$ cat src/rtl/if_id_queue_pkg.sv
// Shared constants and types for the IF/ID fetch queue.
// Holds reset polarity, the NOP word and the {pc,inst} queue entry layout.
package if_id_queue_pkg;

    localparam int          ADDR_W_DEF   = 32;
    localparam int          INST_W_DEF   = 32;
    localparam logic [31:0] ZeroWord     = 32'h0000_0000;
    localparam logic [31:0] NOP_INST_DEF = ZeroWord;
    localparam logic        RstEnable    = 1'b1;

    typedef struct packed {
        logic [ADDR_W_DEF-1:0] pc;
        logic [INST_W_DEF-1:0] inst;
    } fetch_entry_t;

    // Occupancy needs one extra bit so that "full" (== DEPTH) is representable.
    function automatic int cnt_width(input int depth);
        return $clog2(depth) + 1;
    endfunction

endpackage

$ cat src/rtl/if_id_queue_fetch_fifo.sv
// DEPTH x WIDTH fetch storage with wrap-around pointers and an occupancy count.
// i_clr empties the queue in one edge without touching the storage array.
module fetch_fifo
    import if_id_queue_pkg::*;
#(
    parameter int DEPTH = 4,
    parameter int WIDTH = 64
) (
    input  logic                        clk,
    input  logic                        i_srst,
    input  logic                        i_clr,
    input  logic                        i_push,
    input  logic                        i_pop,
    input  logic [WIDTH-1:0]            i_wdata,
    output logic [WIDTH-1:0]            o_rdata,
    output logic [cnt_width(DEPTH)-1:0] o_count
);

    localparam int PTR_W = $clog2(DEPTH);
    localparam int CNT_W = cnt_width(DEPTH);

    logic [WIDTH-1:0] r_mem [DEPTH];
    logic [PTR_W-1:0] r_wr_ptr;
    logic [PTR_W-1:0] r_rd_ptr;
    logic [CNT_W-1:0] r_count;

    // Pointers are exactly log2(DEPTH) bits, so the increment wraps by itself.
    always_ff @(posedge clk) begin
        if (i_srst || i_clr) begin
            r_wr_ptr <= '0;
            r_rd_ptr <= '0;
            r_count  <= '0;
        end else begin
            if (i_push) begin
                r_wr_ptr <= r_wr_ptr + PTR_W'(1);
            end
            if (i_pop) begin
                r_rd_ptr <= r_rd_ptr + PTR_W'(1);
            end
            case ({i_push, i_pop})
                2'b10:   r_count <= r_count + CNT_W'(1);
                2'b01:   r_count <= r_count - CNT_W'(1);
                default: r_count <= r_count;
            endcase
        end
    end

    always_ff @(posedge clk) begin
        if (i_push) begin
            r_mem[r_wr_ptr] <= i_wdata;
        end
    end

    // Head is read combinationally; the ID output register is the registered stage.
    assign o_rdata = r_mem[r_rd_ptr];
    assign o_count = r_count;

endmodule

$ cat src/rtl/if_id_queue.sv
// IF/ID boundary: fetch queue plus ID output register with bypass, branch flush
// and a one-shot kill of a fetch that was still in flight when the flush hit.
module if_id_queue
    import if_id_queue_pkg::*;
#(
    parameter int                ADDR_W   = ADDR_W_DEF,
    parameter int                INST_W   = INST_W_DEF,
    parameter int                DEPTH    = 4,
    parameter logic [INST_W-1:0] NOP_INST = INST_W'(NOP_INST_DEF)
) (
    input  logic                        clk,
    input  logic                        rst,
    input  logic                        if_valid_i,
    input  logic [ADDR_W-1:0]           if_pc_i,
    input  logic [INST_W-1:0]           if_inst_i,
    input  logic                        if_busy_i,
    output logic                        if_ready_o,
    input  logic                        ex_b_flag_i,
    input  logic                        id_stall_i,
    output logic [ADDR_W-1:0]           id_pc,
    output logic [INST_W-1:0]           id_inst,
    output logic                        id_valid_o,
    output logic [cnt_width(DEPTH)-1:0] count_o
);

    localparam int               CNT_W    = cnt_width(DEPTH);
    localparam logic [CNT_W-1:0] FULL_CNT = CNT_W'(DEPTH);

    logic                     r_kill_pending;
    logic [ADDR_W-1:0]        r_id_pc;
    logic [INST_W-1:0]        r_id_inst;
    logic                     r_id_valid;

    logic                     w_srst;
    logic [CNT_W-1:0]         w_count;
    logic                     w_empty;
    logic                     w_ready;
    logic                     w_push;
    logic                     w_bypass;
    logic                     w_fifo_push;
    logic                     w_pop;
    logic [ADDR_W+INST_W-1:0] w_head;

    assign w_srst  = (rst == RstEnable);
    assign w_empty = (w_count == '0);
    // Ready depends on occupancy alone, so a full queue refuses even on a pop cycle.
    assign w_ready = (w_count != FULL_CNT);

    assign w_push      = if_valid_i & w_ready & ~r_kill_pending & ~ex_b_flag_i;
    assign w_bypass    = w_push & w_empty & ~id_stall_i;
    assign w_fifo_push = w_push & ~w_bypass;
    assign w_pop       = ~ex_b_flag_i & ~id_stall_i & ~w_empty;

    fetch_fifo #(
        .DEPTH (DEPTH),
        .WIDTH (ADDR_W + INST_W)
    ) u_fetch_fifo (
        .clk     (clk),
        .i_srst  (w_srst),
        .i_clr   (ex_b_flag_i),
        .i_push  (w_fifo_push),
        .i_pop   (w_pop),
        .i_wdata ({if_pc_i, if_inst_i}),
        .o_rdata (w_head),
        .o_count (w_count)
    );

    always_ff @(posedge clk) begin
        if (w_srst) begin
            r_id_pc        <= ADDR_W'(ZeroWord);
            r_id_inst      <= NOP_INST;
            r_id_valid     <= 1'b0;
            r_kill_pending <= 1'b0;
        end else if (ex_b_flag_i) begin
            r_id_pc        <= ADDR_W'(ZeroWord);
            r_id_inst      <= NOP_INST;
            r_id_valid     <= 1'b0;
            r_kill_pending <= if_busy_i;
        end else begin
            // The in-flight wrong-path word is swallowed here; push is already masked.
            if (r_kill_pending && if_valid_i) begin
                r_kill_pending <= 1'b0;
            end
            if (!id_stall_i) begin
                if (!w_empty) begin
                    {r_id_pc, r_id_inst} <= w_head;
                    r_id_valid           <= 1'b1;
                end else if (w_push) begin
                    r_id_pc    <= if_pc_i;
                    r_id_inst  <= if_inst_i;
                    r_id_valid <= 1'b1;
                end else begin
                    r_id_pc    <= ADDR_W'(ZeroWord);
                    r_id_inst  <= NOP_INST;
                    r_id_valid <= 1'b0;
                end
            end
        end
    end

    assign if_ready_o = w_ready;
    assign id_pc      = r_id_pc;
    assign id_inst    = r_id_inst;
    assign id_valid_o = r_id_valid;
    assign count_o    = w_count;

endmodule

$ cat config.mk
export PLATFORM = asap7
export DESIGN_NAME = if_id_queue
export DESIGN_NICKNAME = d
export VERILOG_FILES = /design/src/rtl/if_id_queue_pkg.sv /design/src/rtl/if_id_queue_fetch_fifo.sv /design/src/rtl/if_id_queue.sv
export SDC_FILE = /design/constraint.sdc
export NUM_CORES = 1
export LEC_CHECK = 0
export BUFFER_PORTS_ARGS = -buffer_cell BUFx4_ASAP7_75t_R
export CAP_MARGIN = 40
export CORE_UTILIZATION = 40
export CORNER = WC
export DETAILED_ROUTE_END_ITERATION = 10
export SLEW_MARGIN = 20
export SYNTH_ARGS = -nofsm -noshare
export SYNTH_HDL_FRONTEND = slang
export SYNTH_SLANG_ARGS = --single-unit
export TNS_END_PERCENT = 1
$ cat constraint.sdc
# times in ps, capacitances in fF
create_clock -name clk -period 490 [get_ports clk]
set_input_delay 0 -clock clk [delete_from_list [all_inputs] [get_ports clk]]
set_output_delay 0 -clock clk [all_outputs]
set_load 0.5 [all_outputs]
==> results of run 1 <==
metrics by stage:
step           instance area, µm²  power, mW  utilization (%)  hold WS, ps  setup slack (ps)
5_1_grt                       257       1.58             47.2        0.617              17.1
3_5_place_dp                  227       1.01             41.6         29.0              44.9
3_3_place_gp                  227       1.01             41.6         28.3              44.8
2_1_floorplan                 222      0.979                -        -8.68              71.5
4_1_cts                       256       1.55             47.0        0.164              34.4
6_report                      257       1.54             47.2         4.62              31.6
power breakdown:
group          internal [mW]  switching [mW]
Combinational          0.170          0.0978
Sequential             0.726          0.0406
Clock                  0.281           0.220
timing repair:
item	4_1_cts	5_1_grt
resized for setup	0	0
hold buffers	287	8
endpoints found under the hold margin	325	12
setup buffers	0	0
cells in the final DEF, fill, tap and decap left out, types with 9 or more instances in the layout:
master | synthesis | routed
BUFx4 | 0 | 138
BUFx2 | 98 | 305
INVx1 | 201 | 198
AND2x2 | 67 | 67
BUFx16f | 0 | 18
AO21x1 | 386 | 386
BUFx5 | 0 | 9
NOR2x1 | 259 | 259
BUFx3 | 34 | 13
OA211x2 | 129 | 129
DFFHQNx1 | 331 | 329
BUFx6f | 69 | 23
NAND2x1 | 70 | 70
AO221x1 | 64 | 64
per-layer routing:
metal | wire, µm | share of wire (%) | GRT usage [%] | vias to the layer above
M1 | - | - | - | 6301
M2 | 1970 | 41 | 21.5 | 8366
M3 | 2250 | 47 | 17.6 | 808
M4 | 450 | 9.4 | 1.67 | 122
M5 | 109 | 2.3 | 1.49 | 0
M6 | 0 | 0 | 0 | 0
M7 | 0 | 0 | 0 | -
registers in the layout, summed over array words and instances, names as in the netlist, named ones only:
register and flops:
id_inst 32, id_pc 32, id_valid_o 1, r_kill_pending 1
u_fetch_fifo.o_count 3, u_fetch_fifo.r_mem 256, u_fetch_fifo.r_rd_ptr 2, u_fetch_fifo.r_wr_ptr 2
how the worst min path moves through the flow:
| stage | slack, ps | cells after the start | start | end |
|---|---|---|---|---|
| final | 5 | 5 | if_pc_i[1] | u_fetch_fifo.r_mem[1][33] |
| after global routing | 0.6 | 5 | if_pc_i[14] | u_fetch_fifo.r_mem[1][46] |
| after CTS | 0.2 | 5 | if_pc_i[22] | u_fetch_fifo.r_mem[2][54] |
| after detailed placement | 29 | 2 | rst | r_kill_pending |
| after global placement | 28 | 2 | rst | r_kill_pending |
| after floorplan | -9 | 1 | rst | r_kill_pending |
cells by family (layout without fill, tap and decap cells):
family | count (synthesis) | after routing | share of synthesized area, %
DFF | 331 | 331 | 43.5
buffers and inverters | 403 | 724 | 13.1
and+or+nand+nor | 414 | 414 | 16.4
AOI/OAI and AO/OA | 585 | 585 | 26.6
xor gates and xnor gates | 4 | 4 | 0.289
critical path: stages (launching register included):
cell	delay, ps
DFFHQNx1	117
AO21x1	63
AND4x2	66
BUFx6f	74
NOR2x1	37
AO21x1	38
BUFx2	29
final cells by class:
cell class | instances | area share, %
flip-flops and latches | 331 | 37.5
multi-input cells | 1003 | 37.3
repair buffers | 487 | 16.4
inverters | 202 | 3.48
clock buffers | 32 | 3.25
well taps | 172 | 1.95
clock inverters | 3 | 0.0963
==> reports/qor.yml, run 1 <==
worst_setup_path:
  endpoint_kind: "register"
  r2r-start: "u_fetch_fifo.o_count[2]"
  r2r_cells: 6
  cp-startpoint: "u_fetch_fifo.o_count[2]"
  reg2reg_to: "u_fetch_fifo.r_mem[1][40]"
  setup.worst_path.start_class: "register"
  path_max_fanout: 54
  r2r_setup_slack_ps: 32
  setup.worst_path.class: "register to register"
  crit_end: "u_fetch_fifo.r_mem[1][40]"
  cp.required_ps: 606
  critPathArrivalTime_ps: 575
clocking:
  cts_root_buf: "BUFx8"
  clk_latency_ps: 129
  cts_sinks: 331
  clockBufferDepth: 3
  numCtsBuffers: 20
  clkTransAtPathRegs_ps: 25
  cts_tree: "built"
  htreeDepth: 1
sta:
  timing.fmax_mhz: 2180
  fin_setup_tns_ps: 0
  maxSlewHeadroom_pct: 31.8
  period_share_pct: 93.6
  worst_pin_slew_ps: 218
  finalMaxSlewViolations: 0
  period_needed_ps: 458
  skew_ps: 12.0
  finalSetupViolations: 0
  finalHoldViolCount: 0
  rsz0062_at_grt: "no"
floorplan:
  ios: 139
  coreArea_um2: 545
  num_rows: 86
  die_y_um: 25.5
  start_util_pct: 40.6
  dieArea_um2: 652
  die_w_um: 25.5
yosys:
  ys_types: 24
  synthTopCellsByArea: "DFFHQNx1 (44%), AO21x1 (15%), NOR2x1 (10%), OA211x2 (6.8%), BUFx6f (4.5%)"
  netlist_instances: 1737
  synth_nets: 1807
  synth_ff_type: "DFFHQNx1"
  netlist_area_um2: 222
  ys_ff_latch: 331
  async_reset_ff_share_pct: 0
  yosys.cell_count.top_type: "AO21x1"
  synth_area_per_cell_um2: 0.128
  yosysTopAreaCell: "DFFHQNx1"
  synth_top_area_share_pct: 43.5
  ys_seq_area_share_pct: 43.5
  synth_commonest_cells: "AO21x1 (386), DFFHQNx1 (331), NOR2x1 (259), INVx1 (201), OA211x2 (129)"
  yosys_warnings: 1
hold_path:
  hold_path_class: "input port to register"
grt:
  grt_max_degree: 73
  grt_pass1_wl_um: 7380
  overflow: 0
  grt_pass1_vias: 14500
  grt_util_all_layers_pct: 8.70
cells_and_area:
  area_growth_syn_to_layout_pct: 16.1
  regArea_um2: 96.6
  n_antenna_cell: 0
  multi_input_area_um2: 96.1
  layout-drive-gt1-share_pct: 35.8
  fin_cells: 2230
  layout.nets: 2115
  nFillCells: 2730
power:
  p_leak_nw: 3520
  ir_worst_vdd_mv: 2.47
  power_density_nw_per_um2: 5980
route:
  drt.antenna.violating_nets: 0
  drc_errors: 0
  drt_pass1_iterations: 4
  num_vias: 15600
  routed_via_density: 6.99
  routed_wl_um: 4780
  drt-initial-drc-count: 370
  wire_per_inst_um: 2.14
run:
  cap_viol_max_count: 0
place:
  dp_hpwl_um: 2710
  port_buffers: 138
  gp_congestion: 0.522
  dp_cells: 1898
run_status:
  outcome: "complete, no violations"
(Power assumes the default switching activity.)
==> run 2, diff against run 1 <==
--- a/config.mk
+++ b/config.mk
@@ -7,7 +7,7 @@
 export LEC_CHECK = 0
 export BUFFER_PORTS_ARGS = -buffer_cell BUFx4_ASAP7_75t_R
 export CAP_MARGIN = 40
-export CORE_UTILIZATION = 40
+export CORE_UTILIZATION = 31
 export CORNER = WC
 export DETAILED_ROUTE_END_ITERATION = 10
 export SLEW_MARGIN = 20
==> reports/qor.yml, run 2 (synthesis results as in run 1) <==
run_status:
  outcome: "complete, no violations"
power:
  p_leak_nw: 3510
  power_density_nw_per_um2: 5810
  ir_worst_vdd_mv: 3.28
cells_and_area:
  nFillCells: 3267
  final_common_cell: "AO21x1"
  n_antenna_cell: 0
  layout.nets: 2157
  top_register: "u_fetch_fifo.r_mem"
  area_growth_syn_to_layout_pct: 17.9
  largest_reg_flops: 256
  final_cell_mix: "AO21x1 (386), BUFx2 (354), DFFHQNx1 (329), NOR2x1 (259), INVx1 (198)"
  layout-drive-gt1-share_pct: 37.0
  fin_cells: 2346
  fin_area_um2: 261
sta:
  skew_ps: 16.2
  maxSlewHeadroom_pct: 39.3
  finalHoldViolCount: 0
  period_share_pct: 96.3
  timing.fmax_mhz: 2120
  period_needed_ps: 472
  worst_pin_slew_ps: 194
  rsz0062_at_grt: "no"
  fin_setup_tns_ps: 0
  fin_hold_ws_ps: 4.76
  finalSetupViolations: 0
  finalMaxSlewViolations: 0
place:
  port_buffers: 138
  postPlaceCellArea_um2: 229
  dp_cells: 1980
  dp_hpwl_um: 2900
  gp_congestion: 0.535
hold_path:
  whs_path_depth: 5
  hold_path_class: "input port to register"
  worstHoldEndpoint: "u_fetch_fifo.r_mem[2][12]"
  min_from: "if_inst_i[12]"
worst_setup_path:
  critPathArrivalTime_ps: 593
  cp.required_ps: 611
  setup.worst_path.start_class: "register"
  r2r_setup_slack_ps: 18
  r2r-start: "u_fetch_fifo.o_count[0]"
  path_max_fanout: 28
  r2r_cells: 7
  endpoint_kind: "register"
  reg2reg_to: "u_fetch_fifo.r_mem[0][41]"
  setup.worst_path.class: "register to register"
grt:
  grt_pass1_vias: 14600
  grt_pass1_wl_um: 7600
  grt_max_degree: 73
  overflow: 0
  grt_util_all_layers_pct: 6.99
floorplan:
  coreArea_um2: 706
  start_util_pct: 31.4
  ios: 139
  die_w_um: 28.7
  dieArea_um2: 826
  die_y_um: 28.7
  num_rows: 98
clocking:
  cts_tree: "built"
  clkTransAtPathRegs_ps: 23
  cts_root_buf: "BUFx8"
  clk_latency_ps: 135
  cts_sinks: 331
  htreeDepth: 1
  clockBufferDepth: 3
  cts_setup_buffers: 0
  numCtsBuffers: 21
route:
  routed_via_density: 6.75
  num_vias: 15800
  routed_wl_um: 4940
  drc_errors: 0
  drt.antenna.violating_nets: 0
  wire_per_inst_um: 2.10
  drt_pass1_iterations: 4
  drt-initial-drc-count: 435
run:
  cap_viol_max_count: 0
## run 2: cell types whose count changed in the layout (fill, tap and decap cells not counted)
cell and delta:
BUFx12f -2, BUFx2 +49, BUFx6f -5, BUFx3 -4
BUFx5 +4, INVx3 -1, BUFx24 -2, INVx6 +1
INVx8 +1, BUFx4f +2, BUFx10 -1
## run 2: where the power goes
group / internal (mW) / switching [mW] / total, mW
registers: 0.726 / 0.0410 / 0.768
logic: 0.171 / 0.0991 / 0.272
clock network: 0.252 / 0.225 / 0.478
total: 1.15 / 0.365 / 1.52
## run 2: layout make-up
cell class / instances / area, µm² / area share, %
flip-flops and latches: 331 / 96.6 / 37.0
multi-input cells: 1003 / 96.1 / 36.8
repair buffers: 528 / 44.5 / 17.0
inverters: 202 / 8.95 / 3.43
clock buffers: 32 / 7.58 / 2.90
well taps: 246 / 7.17 / 2.74
clock inverters: 4 / 0.437 / 0.167
## run 2: routing by layer
metal | GRT usage [%] | routed length [µm]
M2 | 17.6 | 2120
M3 | 13.5 | 2250
M4 | 1.64 | 439
M5 | 1.42 | 134
M6 | 0 | 0
M7 | 0 | 0
## run 2: repair_timing
action                                  in CTS  in global routing
endpoints found under the setup margin       0                  0
hold endpoints to repair                   326                  1
resized for setup                            0                  0
hold buffers                               329                  1
## run 2: metrics by stage
stage	util [%]	setup WS, ps	power, mW
final	37.0	18.3	1.52
after global routing	37.0	4.66	1.56
after CTS	37.0	32.3	1.52
after detailed placement	32.5	61.1	1.01
after global placement	32.5	62.5	1.01
after floorplan	-	71.5	0.979
## run 2: worst max path at each step
stage	start	to	slack, ps	cells after the start
6_report	u_fetch_fifo.o_count[0]	u_fetch_fifo.r_mem[0][41]	18	7
3_5_place_dp	register	id_pc[30]	61	6
2_1_floorplan	register	id_pc[22]	71	8
4_1_cts	u_fetch_fifo.o_count[0]	u_fetch_fifo.r_mem[0][41]	32	7
3_3_place_gp	r_kill_pending	id_pc[30]	63	5
5_1_grt	u_fetch_fifo.o_count[0]	u_fetch_fifo.r_mem[0][41]	5	7
## run 2: worst max-delay path: stages, from the launching register on
cell      delay [ps]
DFFHQNx1          85
NAND2x1           33
AO21x1            55
AND4x2            92
BUFx5             83
NOR2x1            32
AO21x1            38
BUFx2             30
==> run 3, diff against run 2 <==
--- a/config.mk
+++ b/config.mk
@@ -14,4 +14,4 @@
 export SYNTH_ARGS = -nofsm -noshare
 export SYNTH_HDL_FRONTEND = slang
 export SYNTH_SLANG_ARGS = --single-unit
-export TNS_END_PERCENT = 1
+export TNS_END_PERCENT = 50
==> constraint.sdc (replaced) <==
# times in ps, capacitances in fF
create_clock -name clk -period 440 [get_ports clk]
set_input_delay 0 -clock clk [delete_from_list [all_inputs] [get_ports clk]]
set_output_delay 0 -clock clk [all_outputs]
set_load 5 [all_outputs]
==> reports/qor.yml, run 3 (synthesis results as in run 1) <==
hold_path:
  min_from: "if_inst_i[3]"
  hold_path_class: "input port to register"
  whs_path_depth: 5
  worstHoldEndpoint: "u_fetch_fifo.r_mem[2][3]"
worst_setup_path:
  critPathArrivalTime_ps: 558
  r2r_cells: 6
  setup.worst_path.start_class: "register"
  path_max_fanout: 25
  reg2reg_to: "id_inst[25]"
  cp.required_ps: 555
  r2r_setup_slack_ps: -3
  setup.worst_path.class: "register to register"
  endpoint_kind: "register"
place:
  dp_hpwl_um: 3050
  gp_congestion: 0.537
  postPlaceCellArea_um2: 231
  port_buffers: 138
cells_and_area:
  final_common_cell: "AO21x1"
  layout.nets: 2140
  largest_reg_flops: 256
  n_antenna_cell: 0
  top_register: "u_fetch_fifo.r_mem"
  area_growth_syn_to_layout_pct: 18.2
  layout-drive-gt1-share_pct: 36.7
  fin_area_um2: 262
  final_cell_mix: "AO21x1 (385), DFFHQNx1 (329), BUFx2 (326), NOR2x1 (259), INVx1 (198)"
floorplan:
  die_w_um: 28.7
  die_y_um: 28.7
  coreArea_um2: 706
  ios: 139
  start_util_pct: 31.4
  num_rows: 98
  dieArea_um2: 826
clocking:
  cts_tree: "built"
  numCtsBuffers: 21
  clockBufferDepth: 3
  cts_sinks: 331
  htreeDepth: 1
  clkTransAtPathRegs_ps: 23
  cts_root_buf: "BUFx8"
  clk_latency_ps: 132
route:
  dr_wl_m3_um: 2250
  drc_errors: 0
  wire_per_inst_um: 2.14
  m2_length_um: 2170
  wl_m4_um: 439
  routed_via_density: 6.79
  num_vias: 15800
  drt_pass1_iterations: 4
  drt-initial-drc-count: 506
  routed_wl_um: 4980
  drt.antenna.violating_nets: 0
grt:
  grt_max_degree: 65
  grt_pass1_vias: 14600
  overflow: 0
  grt_util_all_layers_pct: 7.13
  grt_pass1_wl_um: 7720
sta:
  skew_ps: 13.6
  maxSlewHeadroom_pct: 36.4
  finalHoldViolCount: 0
  period_needed_ps: 443
  worst_pin_slew_ps: 203
  finalMaxSlewViolations: 0
  fin_ws_ps: -3.02
  timing.fmax_mhz: 2260
  period_share_pct: 101
  finalSetupViolations: 2
  rsz0062_at_grt: "yes"
power:
  power_density_nw_per_um2: 6620
  p_leak_nw: 3560
  ir_worst_vdd_mv: 3.14
  power.total_mw: 1.73
run:
  cap_viol_max_count: 0
run_status:
  violations: "negative setup slack"
  outcome: "complete, but fails checks"
run 3: changes by cell type in the layout (fill, tap and decap cells not counted), sizes merged:
cell / before / now
INV: 206 / 209
BUF: 560 / 542
run 3: what timing repair did:
action,CTS,global route
hold endpoints to repair,326,7
setup buffers,0,3
hold buffers,290,5
gates resized for setup,0,8
setup endpoints to repair,0,63
run 3: layer usage:
layer	vias to the layer above	track usage, %	part of all wire (%)
M7	-	0	0
M6	0	0	0
M5	2	1.37	2.5
M4	110	1.43	8.8
M3	810	13.7	45
M2	8546	18.4	44
M1	6353	-	-
run 3: final cells by class:
type,count,area [µm²]
clock buffer,31,8.15
clock inverter,7,0.700
fill,3273,444
inverter,202,8.95
multi-input combinational,1003,96.1
sequential,331,96.6
tap,246,7.17
timing repair buffer,511,44.2
run 3: through the flow:
stage | setup TNS, ps | worst slack (ps) | hold WS (ps) | instances | utilization [%]
after floorplan | 0 | 21.5 | -8.68 | 1737 | -
after global placement | 0 | 18.7 | 28.9 | 1995 | 32.7
after detailed placement | 0 | 17.0 | 29.7 | 1995 | 32.7
after CTS | 0 | 3.96 | 0.163 | 2323 | 37.0
after global routing | -22.3 | -5.78 | 0.233 | 2331 | 37.1
final | -5.09 | -3.02 | 5.42 | 2331 | 37.1
run 3: power by group:
group	switching [mW]	total (mW)	leakage (nW)	internal (mW)
clock network	0.260	0.571	186	0.311
registers	0.0457	0.855	979	0.808
logic	0.118	0.307	2400	0.186
run 3: worst max-delay path by stage:
stage / to / slack [ps] / cells past startpoint
after global placement: id_pc[25] / 19 / 6
after detailed placement: id_pc[24] / 17 / 6
after CTS: id_inst[25] / 4 / 6
after global routing: id_inst[27] / -6 / 6
final: id_inst[25] / -3 / 6
after floorplan: id_pc[22] / 21 / 8
run 3: critical path, cell delays in order (launching register included):
cell and delay, ps:
DFFHQNx3 117, BUFx6f 51, BUFx10 49, OA211x2 60
AO21x1 34, AO221x1 43, OA211x2 56
